File: config.mk
export PLATFORM = asap7
export DESIGN_NAME = piso_shift_ctrl
export DESIGN_NICKNAME = d
export VERILOG_FILES = /design/src/rtl/sr_ctrl_pkg.sv /design/src/rtl/shift_chain.sv /design/src/rtl/piso_shift_ctrl.sv
export SDC_FILE = /design/constraint.sdc
export NUM_CORES = 1
export LEC_CHECK = 0
export ABC_AREA = 1
export BUFFER_PORTS_ARGS = -buffer_cell BUFx2_ASAP7_75t_R
export CORE_ASPECT_RATIO = 0.9
export CORE_MARGIN = 0.75
export CORE_UTILIZATION = 50
export CORNER = BC
export DETAILED_ROUTE_END_ITERATION = 8
export PLACE_DENSITY = 0.74
export REMOVE_ABC_BUFFERS = 1
export SLEW_MARGIN = 30
export SYNTH_ARGS = -nofsm -noshare
export SYNTH_HDL_FRONTEND = slang
export SYNTH_HIERARCHICAL = 1
export SYNTH_MINIMUM_KEEP_SIZE = 0
export SYNTH_SLANG_ARGS = --single-unit
File: constraint.sdc
# times in ps, capacitances in fF
create_clock -name clk -period 250 [get_ports clk]
set_input_delay 62.5 -clock clk [delete_from_list [all_inputs] [get_ports clk]]
set_output_delay 62.5 -clock clk [all_outputs]
set_load 0.5 [all_outputs]
File: src/rtl/sr_ctrl_pkg.sv
// Shared types for the PISO shift controller: FSM states and per-cell select codes.
package sr_ctrl_pkg;

    typedef enum logic [0:0] {S_IDLE, S_SHIFT} sr_state_t;

    typedef enum logic [1:0] {SEL_HOLD, SEL_LOAD, SEL_SHIFT} sr_sel_t;

endpackage

File: src/rtl/shift_chain.sv
// WIDTH-bit load/shift/hold register; every cell always loads, hold just reloads its own bit.
module shift_chain
    import sr_ctrl_pkg::*;
#(
    parameter int WIDTH     = 8,
    parameter bit MSB_FIRST = 1'b1
) (
    input  logic             clk,
    input  logic             rst,
    input  sr_sel_t          sel,
    input  logic [WIDTH-1:0] load_data,
    output logic [WIDTH-1:0] sreg
);

    logic [WIDTH-1:0] shifted;
    logic [WIDTH-1:0] cell_d;

    // The outgoing bit sits at the top (MSB first) or bottom (LSB first); vacated end fills with 0.
    always_comb begin
        if (MSB_FIRST) begin
            shifted = {sreg[WIDTH-2:0], 1'b0};
        end else begin
            shifted = {1'b0, sreg[WIDTH-1:1]};
        end
    end

    always_comb begin
        cell_d = sreg;
        for (int i = 0; i < WIDTH; i++) begin
            case (sel)
                SEL_LOAD:  cell_d[i] = load_data[i];
                SEL_SHIFT: cell_d[i] = shifted[i];
                default:   cell_d[i] = sreg[i];
            endcase
        end
    end

    always_ff @(posedge clk or posedge rst) begin
        if (rst) begin
            sreg <= '0;
        end else begin
            sreg <= cell_d;
        end
    end

endmodule

File: src/rtl/piso_shift_ctrl.sv
// Parallel-in/serial-out controller: word handshake in, one bit per accepted beat out.
//   state   | meaning
//   S_IDLE  | no word held, ready for a new parallel word
//   S_SHIFT | presenting sreg output bit bit_cnt on the serial stream
module piso_shift_ctrl
    import sr_ctrl_pkg::*;
#(
    parameter int WIDTH     = 8,
    parameter bit MSB_FIRST = 1'b1
) (
    input  logic                     clk,
    input  logic                     rst,
    input  logic [WIDTH-1:0]         in_data,
    input  logic                     in_valid,
    output logic                     in_ready,
    output logic                     ser_out,
    output logic                     ser_valid,
    input  logic                     ser_ready,
    output logic                     ser_last,
    output logic [$clog2(WIDTH)-1:0] bit_cnt
);

    localparam int            CW       = $clog2(WIDTH);
    localparam logic [CW-1:0] LAST_IDX = CW'(WIDTH - 1);

    sr_state_t        state, state_nxt;
    logic [CW-1:0]    cnt_nxt;
    sr_sel_t          sel;
    logic             accept;
    logic             fire;
    logic [WIDTH-1:0] sreg;

    shift_chain #(
        .WIDTH     (WIDTH),
        .MSB_FIRST (MSB_FIRST)
    ) u_chain (
        .clk       (clk),
        .rst       (rst),
        .sel       (sel),
        .load_data (in_data),
        .sreg      (sreg)
    );

    assign ser_out = MSB_FIRST ? sreg[WIDTH-1] : sreg[0];

    always_comb begin
        ser_valid = (state == S_SHIFT);
        ser_last  = ser_valid && (bit_cnt == LAST_IDX);
        fire      = ser_valid && ser_ready;
        // Refill on the final beat keeps the serial stream free of bubbles.
        in_ready  = !rst && ((state == S_IDLE) || (ser_ready && ser_last));
        accept    = in_valid && in_ready;
        state_nxt = state;
        cnt_nxt   = bit_cnt;
        sel       = SEL_HOLD;

        if (accept) begin
            sel = SEL_LOAD;
        end else if (fire) begin
            sel = SEL_SHIFT;
        end

        case (state)
            S_IDLE: begin
                if (accept) begin
                    state_nxt = S_SHIFT;
                    cnt_nxt   = '0;
                end
            end
            S_SHIFT: begin
                if (accept) begin
                    cnt_nxt = '0;
                end else if (fire) begin
                    if (ser_last) begin
                        state_nxt = S_IDLE;
                    end else begin
                        cnt_nxt = bit_cnt + CW'(1);
                    end
                end
            end
            default: state_nxt = S_IDLE;
        endcase
    end

    always_ff @(posedge clk or posedge rst) begin
        if (rst) begin
            state   <= S_IDLE;
            bit_cnt <= '0;
        end else begin
            state   <= state_nxt;
            bit_cnt <= cnt_nxt;
        end
    end

endmodule

# After elaboration in Yosys (flattened, before gate mapping)
# Cells that the tools add are included.
# Widths: inputs -> output; s select.
[word_totals]
register_bits = 12
output_inout_bits = 7
word_cells = 40
input_bits = 12
[op_classes]
eq_ne = 6
n_bitwise = 1
n_reduce_logical = 9
muxes = 20
addsub = 1
[op_table]
columns = ["operator", "count"]
rows = [
  ["$pmux 1 s2", 9],
  ["$mux 3", 4],
  ["$pmux 3 s2", 1],
  ["$logic_and 1x1->1", 5],
  ["$mux 1", 4],
  ["$mux 2", 2],
  ["$add 3x1->3 const B", 1],
  ["$eq 3x3->1 const B", 1],
  ["$ne 3x1->1 const B", 1],
  ["$ne 3x2->1 const B", 1],
  ["$reduce_and 3->1", 1],
  ["$eq 2x1->1 const B", 1],
  ["$eq 2x2->1 const B", 1],
  ["$ne 2x2->1 const B", 1],
  ["$reduce_bool 2->1", 1],
  ["$logic_not 1->1", 1],
  ["$logic_or 1x1->1", 1],
  ["$not 1->1", 1],
]

# Depth between registers and ports, before layout
# Gate-level depths: netlist of run 1.
[depth]
ltp_word = 9
mapped_depth = 10
ltp_nobuf = 10

# Modules after synthesis
# The synthesis of run 1 kept the hierarchy.
[modules_own_cells]
columns = ["module", "seq_area_each_um2", "cells_per_inst", "instances", "area_per_inst_um2"]
rows = [
  ["shift_chain", 3.033, 67, 1, 8.238],
  ["piso_shift_ctrl", 1.516, 34, 1, 4.622],
]

# Least setup slack after synthesis of run 1
# Ideal clock, no wire load.
[synth_timing]
kind = "register to register"
from = "reg bit_cnt[0]"
to = "reg u_chain.sreg[1]"
n_path_buf = 0
setup_time_ps = 15.1
synth_period_minus_slack_ps = 211.2
required_ps = 234.9
arrival_ps = 196.1
path_stages_with_launch = 11
path_slack_ps = 38.8
path_cell_list = "DFFASRHQNx1 > NOR2x2 > NAND3x2 > AOI21x1 > NAND2x2 > AND2x2 > INVx4 > NAND2x2 > NOR2x1 > NOR2x1 > NAND2x1"
[synth_between]
elab_chain_cells = 9
elab_cells_between_ends = 11
cone_classes = "eq/ne (3); mux (2); reduce/logical (6)"
[synth_rtl]
columns = ["item", "line", "rtl"]
rows = [
  ["from (decl)", "piso_shift_ctrl.sv:20", "output logic [$clog2(WIDTH)-1:0] bit_cnt"],
  ["from (signal assigned)", "piso_shift_ctrl.sv:91", "bit_cnt <= cnt_nxt;"],
  ["$eq 3x3->1 (*)", "piso_shift_ctrl.sv:48", "ser_last = ser_valid && (bit_cnt == LAST_IDX);"],
  ["$logic_and 1x1->1 (*)", "piso_shift_ctrl.sv:48", ""],
  ["$logic_and 1x1->1 (*)", "piso_shift_ctrl.sv:51", "in_ready = !rst && ((state == S_IDLE) || (ser_ready && ser_last));"],
  ["$logic_or 1x1->1 (*)", "piso_shift_ctrl.sv:51", ""],
  ["$logic_and 1x1->1 (*)", "piso_shift_ctrl.sv:51", ""],
  ["net in_ready", "piso_shift_ctrl.sv:15", "output logic in_ready,"],
  ["$logic_and 1x1->1 (*)", "piso_shift_ctrl.sv:52", "accept = in_valid && in_ready;"],
  ["$mux 2 (*)", "piso_shift_ctrl.sv:57", "if (accept) begin"],
  ["net sel[1]", "piso_shift_ctrl.sv:28", "sr_sel_t sel;"],
  ["$eq 2x2->1 / $eq 2x1->1 (equally long branches)", "shift_chain.sv:30", "case (sel)"],
  ["$pmux 1 s2 / $reduce_bool 2->1 (equally long branches)", "n/a", ""],
  ["to (signal assigned)", "shift_chain.sv:42", "sreg <= cell_d;"],
  ["to (decl)", "shift_chain.sv:12", "output logic [WIDTH-1:0] sreg"],
]
# The timed path passes the listed nets; every way through them passes the cells marked *.
# A chain may end at the register's enable or synchronous reset.

# Final worst setup path of run 1
[layout_timing]
from = "reg bit_cnt[0]"
to = "reg u_chain.sreg[2]"
[layout_between]
elab_chain_cells = 9
elab_cells_between_ends = 11
cone_classes = "eq/ne (3); mux (2); reduce/logical (6)"
[layout_rtl]
columns = ["item", "line", "rtl"]
rows = [
  ["$eq 3x3->1 (*)", "piso_shift_ctrl.sv:48", ""],
  ["$logic_and 1x1->1 (*)", "piso_shift_ctrl.sv:48", ""],
  ["$logic_and 1x1->1 (*)", "piso_shift_ctrl.sv:51", ""],
  ["$logic_or 1x1->1 (*)", "piso_shift_ctrl.sv:51", ""],
  ["$logic_and 1x1->1 (*)", "piso_shift_ctrl.sv:51", ""],
  ["$logic_and 1x1->1 (*)", "piso_shift_ctrl.sv:52", ""],
  ["net accept", "piso_shift_ctrl.sv:29", "logic accept;"],
  ["$mux 2 (*)", "piso_shift_ctrl.sv:57", ""],
  ["$eq 2x2->1 / $eq 2x1->1 (equally long branches)", "shift_chain.sv:30", ""],
  ["$pmux 1 s2 / $reduce_bool 2->1 (equally long branches)", "n/a", ""],
]
# Marked as above.

==> flow_summary.ini, run 1 <==
[outcome]
outcome = finished clean

[setup_path]
max_stage_delay_ps = 59
cp.required_ps = 267
path_buf_inv = 1
worst_setup_path_start_kind = flop
crit_path_frequent_cell = NAND2x1
crit_chain = NOR2x2 -> NAND3x2 -> AOI21x1 -> NAND2x2 -> INVx2 -> XNOR2x1 -> NAND2x1 -> NAND2x1
crit_arrival_ps = 251
path_class = reg2reg
critPathTopFamily = simple AND/OR/NAND/NOR gates
critPathCaptureType = flop
crit_slowest_cell = DFFASRHQNx1
crit_fanout = 10

[floorplan]
die_w_um = 6.845
die_area_sq_um = 43.20
coreArea_sq_um = 24.29
core.rowCount = 17
fp.dieH_um = 6.311
ios = 19
start_util_pct = 52.94

[yosys]
synthArstFlopShare_pct = 100.0
syn_inst = 101
ys_warn_count = 33
ys_seq_area_share_pct = 35.37
synth.cell_area_sq_um = 12.86
yosys_register_bits = 12
post_synth_num_cell_types = 22
syn_avg_cell_area_sq_um = 0.1273
synth_top_flop_cell = DFFASRHQNx1

[clocking]
clkSinkCount = 12
tritoncts = built
cts_buffer_depth = 2
clock_latency_ps = 30
clk_pin_slew_ps = 16
cts_buffers = 3
postCtsHoldBufs = 0
cts_htree_levels = 1
cts_repair_resize_count = 0
root_buffer = BUFx2
post-cts-setup-buffers = 0

[sta]
fin_crit_sh_pct = 93.71
max_freq_ghz = 4.268
finalCriticalPeriod_ps = 234.3
fin_skew_ps = 1.628
tightest_slew_ps = 66.77
max-slew-margin-rel_pct = 79.13
setup_ws_ps = 15.71
finalHoldViolations = 0
rsz0062_at_grt = false
final_max_slew_viol_count = 0
setup_viol = 0
setup_tns_ps = 0

[drt]
firstDrtPassIters = 2
route.detailed.drc = 0
via_per_inst = 4.970
ant_nets = 0
drt-wirelength-per-cell_um = 1.176
vias = 820
routed_wl_um = 194
drt-initial-drc-count = 1

[final_layout]
drive_above_1_share_pct = 24.43
layout_common_cells = 21 x INVx1, 21 x BUFx2, 18 x NAND2x1, 18 x NOR2x1
fin_nets = 145
antennaDiodeCount = 0
synthToLayoutAreaGrowth_pct = 20.97
nFillCells = 132
fin_cells = 165

[placement]
dpl.hpwl_um = 161.9
place_ws_ps = 17.62
place_congestion = 0.5203
dp.cells = 162
port_buffers = 18

[grt]
grt_pass1_wl_um = 351
grt_pass1_vias = 881
grt_max_degree = 11
grt_overflow = 0
grt_usage_pct = 6.230

[power_and_ir_drop]
leakage_nw = 7.143
vdd_drop_max_v = 0.006737
pwr_density_cell_nw_per_um2 = 21970

[job]
maxCapViolations = 0

[worst_hold_path]
hold_path_class = in2async
## layer usage
layer,GRT usage (%),wire (um)
M2,13.35,79
M3,12.27,92
M4,1.321,11
M5,3.631,11
M6,0,0
M7,0,0
## cells in the mapped netlist (2+ instances only)
library cell	count	area [sq um]
NOR3x1	7	1.123
NAND2x2	2	0.2916
AOI21x1	4	0.4666
DFFASRHQNx1	12	4.549
NOR2x1	18	1.575
NAND2x1	18	1.575
AO21x1	2	0.1750
OAI21x1	2	0.2333
XOR2x2	2	0.3208
TIEHIx1	2	0.08748
INVx1	21	0.9185
## path summary, 6_finish.rpt
kind	slack (ps)	startpoint	depth (start not counted)	end
worst max-delay path	16	bit_cnt[0]$_DFFE_PP0P_	8	u_chain/sreg[2]$_DFFE_PP0P_
min in group clk	51	u_chain/sreg[7]$_DFFE_PP0P_	3	u_chain/sreg[7]$_DFFE_PP0P_
worst min-delay path	36	rst	2	bit_cnt[2]$_DFFE_PP0P_
max in group asynchronous	194	rst	2	u_chain/sreg[1]$_DFFE_PP0P_
worst max register to register	16	bit_cnt[0]$_DFFE_PP0P_	8	u_chain/sreg[2]$_DFFE_PP0P_
worst min register to register	51	u_chain/sreg[7]$_DFFE_PP0P_	3	u_chain/sreg[7]$_DFFE_PP0P_
## final cells by class
class | instances | area (sq um) | share of cell area (%)
well taps | 34 | 0.9914 | 6.373
inverters | 25 | 1.239 | 7.966
repair buffers | 18 | 1.312 | 8.435
tie cells | 12 | 0.5249 | 3.374
clock buffers | 3 | 0.2187 | 1.406
multi-input cells | 61 | 6.721 | 43.21
flip-flops and latches | 12 | 4.549 | 29.24
## flip-flops by register name (all words and copies together), names as in the netlist
signal,count
ser_valid,1
bit_cnt,3
u_chain/sreg,8
## cell families (layout without fill, tap and decap cells)
group / Yosys count / count (layout) / share of synthesized area (%)
other: 2 / 12 / 0.6803
XOR/XNOR: 3 / 3 / 3.855
AO/OA/AOI/OAI: 9 / 9 / 8.163
flip-flops: 12 / 12 / 35.37
AND/OR/NAND/NOR: 49 / 49 / 40.25
buffers and inverters: 26 / 46 / 11.68
## per-stage QoR
stage | power, mW | cell area (sq um) | hold slack [ps] | utilization (%)
3_3_place_gp | 0.3019 | 15.34 | 51.21 | 63.15
3_5_place_dp | 0.3048 | 15.34 | 51.06 | 63.15
6_report | 0.3418 | 15.56 | 36.10 | 64.05
4_1_cts | 0.3439 | 15.56 | 35.68 | 64.05
2_1_floorplan | 0.2716 | 13.03 | 48.66 | -
5_1_grt | 0.3576 | 15.56 | 35.27 | 64.05
## power by group
| group | total, mW | switching, mW | internal, mW |
|---|---|---|---|
| Combinational | 0.177 | 0.103 | 0.0739 |
| Clock | 0.0394 | 0.0232 | 0.0163 |
| Sequential | 0.126 | 0.0295 | 0.0962 |
| Total | 0.342 | 0.155 | 0.186 |
Power figures use the tool's default switching activity.
==> run 2, diff against run 1 <==
- CORE_ASPECT_RATIO: 0.9 -> default
- GPL_ROUTABILITY_DRIVEN: default -> 0
==> flow_summary.ini, run 2 (synthesis results as in run 1) <==
[grt]
grt_overflow = 0
grt_usage_pct = 6.177
grt_pass1_vias = 853
grt_pass1_wl_um = 333
grt_max_degree = 9

[floorplan]
die_w_um = 6.571
start_util_pct = 52.69
core.rowCount = 18
coreArea_sq_um = 24.41
die_area_sq_um = 43.18
ios = 19
fp.dieH_um = 6.571

[clocking]
tritoncts = built
clock_latency_ps = 31
cts_repair_resize_count = 0
cts_buffer_depth = 2
clk_pin_slew_ps = 18
postCtsHoldBufs = 0
post-cts-setup-buffers = 0
root_buffer = BUFx2
clkSinkCount = 12
cts_htree_levels = 1
cts_buffers = 3

[setup_path]
crit_arrival_ps = 246
path_class = reg2reg
cp.required_ps = 267
critPathCaptureType = flop
worst_setup_path_start_kind = flop
crit_fanout = 8

[sta]
max-slew-margin-rel_pct = 80.55
final_max_slew_viol_count = 0
finalHoldViolations = 0
fin_crit_sh_pct = 91.59
rsz0062_at_grt = false
max_freq_ghz = 4.367
fin_skew_ps = 2.565
tightest_slew_ps = 62.25
hold_slack_ps = 34.08
finalCriticalPeriod_ps = 229.0
setup_viol = 0
setup_tns_ps = 0

[worst_hold_path]
hold_path_class = in2async

[final_layout]
largest_register = u_chain/sreg
fin_cells = 169
fin_nets = 146
multi_input_area_sq_um = 6.721
nFillCells = 135
layout_common_cells = 21 x INVx1, 21 x BUFx2, 18 x NAND2x1, 18 x NOR2x1
largest_reg_flops = 8
final_core_util_pct = 65.05
synthToLayoutAreaGrowth_pct = 23.47
antennaDiodeCount = 0
regArea_sq_um = 4.549
drive_above_1_share_pct = 25.56

[drt]
vias = 849
drt-wirelength-per-cell_um = 1.089
wl_m2_um = 77
firstDrtPassIters = 2
m4_length_um = 9
m3WireLength_um = 86
via_per_inst = 5.024
drt-initial-drc-count = 11
routed_wl_um = 184
ant_nets = 0
route.detailed.drc = 0

[job]
maxCapViolations = 0

[power_and_ir_drop]
pwr_density_cell_nw_per_um2 = 22800
vdd_drop_max_v = 0.007361
leakage_nw = 7.389

[placement]
dp.cells = 165
port_buffers = 18
dpl.hpwl_um = 151.5

[outcome]
outcome = finished clean
-- run 2: cell count changes in the layout (fill, tap and decap cells not counted), sizes merged --
cell	before	now
BUF	21	23
-- run 2: metrics by stage --
step | instance area, sq um | setup WS [ps] | total power [mW]
4_1_cts | 15.88 | 22.38 | 0.3644
2_1_floorplan | 13.03 | 36.28 | 0.2716
5_1_grt | 15.88 | 12.05 | 0.3772
3_3_place_gp | 15.48 | 29.04 | 0.3035
6_report | 15.88 | 21.03 | 0.3620
3_5_place_dp | 15.48 | 25.90 | 0.3049
-- run 2: area by class of cell --
cell class | count | share of cell area, %
repair buffers | 19 | 8.815
inverters | 25 | 7.805
flip-flops and latches | 12 | 28.65
well taps | 36 | 6.612
clock buffers | 4 | 2.479
tie cells | 12 | 3.306
multi-input cells | 61 | 42.33
-- run 2: final timing paths --
kind                                        startpoint                     endpoint  slack [ps]  cells after the start
setup / recovery                bit_cnt[0]$_DFFE_PP0P_  u_chain/sreg[3]$_DFFE_PP0P_          21                     10
hold / removal                                     rst          ser_valid$_DFF_PP0_          34                      2
setup reg to reg                bit_cnt[0]$_DFFE_PP0P_  u_chain/sreg[3]$_DFFE_PP0P_          21                     10
hold reg to reg            u_chain/sreg[7]$_DFFE_PP0P_  u_chain/sreg[7]$_DFFE_PP0P_          50                      3
max in group asynchronous                          rst  u_chain/sreg[0]$_DFFE_PP0P_         194                      2
min in group clk           u_chain/sreg[7]$_DFFE_PP0P_  u_chain/sreg[7]$_DFFE_PP0P_          50                      3
-- run 2: power by group --
part           internal, mW  switching, mW  total, mW
clock network        0.0340         0.0258     0.0599
registers            0.0960         0.0290      0.125
logic                0.0747          0.102      0.177
total                 0.205          0.157      0.362
-- run 2: worst max-delay path, cell delays in order (launching register included) --
cell	delay (ps)
DFFASRHQNx1	59
NOR2x2	21
NAND3x2	10
AOI21x1	21
NAND2x2	12
AND2x2	23
INVx4	15
NAND2x2	19
NOR2x1	12
NOR2x1	10
NAND2x1	9
-- run 2: routing by layer --
metal  GRT usage, %  vias up  share of wire, %
M1                -      342                 -
M2            14.35      447                42
M7                0        -                 0
M3            11.25       42                47
M5            3.623        0               6.0
M6                0        0                 0
M4            1.297       18               4.9
==> run 3, diff against run 2 <==
- PLACE_DENSITY: 0.74 -> 0.75
- SYNTH_HIERARCHICAL: 1 -> default
- SYNTH_MINIMUM_KEEP_SIZE: 0 -> default
==> flow_summary.ini, run 3 <==
[clocking]
clk_pin_slew_ps = 17
tritoncts = built
cts_htree_levels = 1
cts_buffers = 3
root_buffer = BUFx2
clkSinkCount = 12
cts_buffer_depth = 2
clock_latency_ps = 30
cts_repair_resize_count = 0
post-cts-setup-buffers = 0
postCtsHoldBufs = 0

[setup_path]
crit_arrival_ps = 158
cp.required_ps = 188
crit_chain = NOR2x2 -> NAND3x2 -> AOI21x1 -> BUFx2
crit_fanout = 5
ff2ff_setup_slack_ps = 71
crit_slowest_cell = DFFASRHQNx1
path_class = reg2out
max_stage_delay_ps = 57
worst_setup_path_start_kind = flop
critPathCaptureType = output pin

[drt]
ant_nets = 0
route.detailed.drc = 0
wl_m2_um = 71
m3WireLength_um = 81
firstDrtPassIters = 2
routed_wl_um = 175
drt-wirelength-per-cell_um = 1.174
via_per_inst = 4.946
vias = 737
m4_length_um = 10
drt-initial-drc-count = 13

[sta]
setup_ws_ps = 29.57
rsz0062_at_grt = false
max-slew-margin-rel_pct = 82.09
tightest_slew_ps = 57.30
setup_viol = 0
finalCriticalPeriod_ps = 220.4
finalHoldViolations = 0
fin_crit_sh_pct = 88.17
max_freq_ghz = 4.537
fin_skew_ps = 1.575
final_max_slew_viol_count = 0
setup_tns_ps = 0

[placement]
dp.cells = 145
dpl.hpwl_um = 132.4
place_ws_ps = 58.93
port_buffers = 18
place_area_sq_um = 13.84

[yosys]
synth_top_flop_cell = DFFASRHQNx1
yosys_register_bits = 12
syn_avg_cell_area_sq_um = 0.1340
yosys-top-cells-area = DFFASRHQNx1 41%, NAND2x1 15%, AOI21x1 12%, NOR2x1 7.9%, INVx1 5.1%
synthArstFlopShare_pct = 100.0
synth_top_area_share_pct = 40.89
synth_common_cells = 19 x NAND2x1, 13 x INVx1, 12 x DFFASRHQNx1
ys_warn_count = 1
synth_most_common_cell = NAND2x1
synth.cell_area_sq_um = 11.13
yosysTopAreaCell = DFFASRHQNx1
syn_inst = 83
ys_seq_area_share_pct = 40.89
post_synth_num_cell_types = 19

[power_and_ir_drop]
pwr_density_cell_nw_per_um2 = 26180
leakage_nw = 6.738
vdd_drop_max_v = 0.007167
total_power_mw = 0.3725

[final_layout]
synthToLayoutAreaGrowth_pct = 27.91
fin_area_sq_um = 14.23
layout_commonest_cell = BUFx2
largest_register = u_chain.sreg
fin_nets = 128
fin_cells = 149
layout_common_cells = 21 x BUFx2, 19 x NAND2x1, 13 x INVx1
nFillCells = 135
antennaDiodeCount = 0
drive_above_1_share_pct = 28.70
largest_reg_flops = 8

[grt]
grt_overflow = 0
grt.m3_usage_pct = 13.39
use_m2_pct = 13.92
m4_usage_pct = 2.105
grt-busiest-layer = M2
grt_max_degree = 13
grt_pass1_wl_um = 310
grt_pass1_vias = 778
grt_usage_pct = 6.801

[floorplan]
coreArea_sq_um = 21.56
die_w_um = 6.216
ios = 19
start_util_pct = 51.59
die_area_sq_um = 38.64
fp.dieH_um = 6.216
core.rowCount = 17

[job]
maxCapViolations = 0

[worst_hold_path]
hold_path_class = in2reg

[outcome]
outcome = finished clean
-- run 3: power by group --
group,switching (mW),internal [mW]
Sequential,0.0312,0.106
Clock,0.0254,0.0340
Combinational,0.0962,0.0795
Total,0.153,0.220
-- run 3: critical path, delay by kind of cell (launching register included) --
| kind | cells | cell delay (ps) |
|---|---|---|
| simple gates | 2 | 29 |
| compound gates | 1 | 22 |
| flops | 1 | 57 |
| buf+inv | 1 | 19 |
-- run 3: metal layers --
layer  vias up  part of all wire (%)
M7           -                     0
M6           0                     0
M5           0                   6.3
M4          13                   5.7
M3          29                    46
M2         394                    41
M1         301                     -
-- run 3: per-stage QoR --
stage          utilization, %  hold slack, ps
2_1_floorplan               -           50.36
3_3_place_gp            64.17           51.87
3_5_place_dp            64.17           52.02
4_1_cts                 65.99           41.95
5_1_grt                 65.99           41.25
6_report                65.99           42.38
-- run 3: area by class of cell --
cell class | instances | area (sq um) | share of cell area [%]
clock buffers | 4 | 0.3937 | 2.766
inverters | 15 | 0.7290 | 5.123
multi-input cells | 53 | 5.642 | 39.65
flip-flops and latches | 12 | 4.549 | 31.97
well taps | 34 | 0.9914 | 6.967
tie cells | 12 | 0.5249 | 3.689
repair buffers | 19 | 1.400 | 9.836
-- run 3: path summary, 6_finish.rpt --
| check | start | end | depth (start not counted) |
|---|---|---|---|
| worst min register to register | u_chain.sreg[7]$_DFFE_PP0P_ | u_chain.sreg[7]$_DFFE_PP0P_ | 3 |
| min in group asynchronous | rst | u_chain.sreg[2]$_DFFE_PP0P_ | 3 |
| worst max register to register | bit_cnt[0]$_DFFE_PP0P_ | u_chain.sreg[4]$_DFFE_PP0P_ | 6 |
| worst max-delay path | bit_cnt[0]$_DFFE_PP0P_ | in_ready | 4 |
| max in group asynchronous | rst | u_chain.sreg[5]$_DFFE_PP0P_ | 3 |
| worst min-delay path | in_data[3] | u_chain.sreg[3]$_DFFE_PP0P_ | 3 |
-- run 3: logic make-up (layout without fill, tap and decap cells) --
| logic type | count (synthesis) | after routing | share of synthesized area, % |
|---|---|---|---|
| flip-flops | 12 | 12 | 40.89 |
| AND/OR/NAND/NOR | 33 | 33 | 28.83 |
| other | 1 | 12 | 0.3932 |
| AO/OA/AOI/OAI | 18 | 18 | 19.00 |
| XOR/XNOR | 2 | 2 | 2.883 |
| buffers and inverters | 17 | 38 | 7.995 |
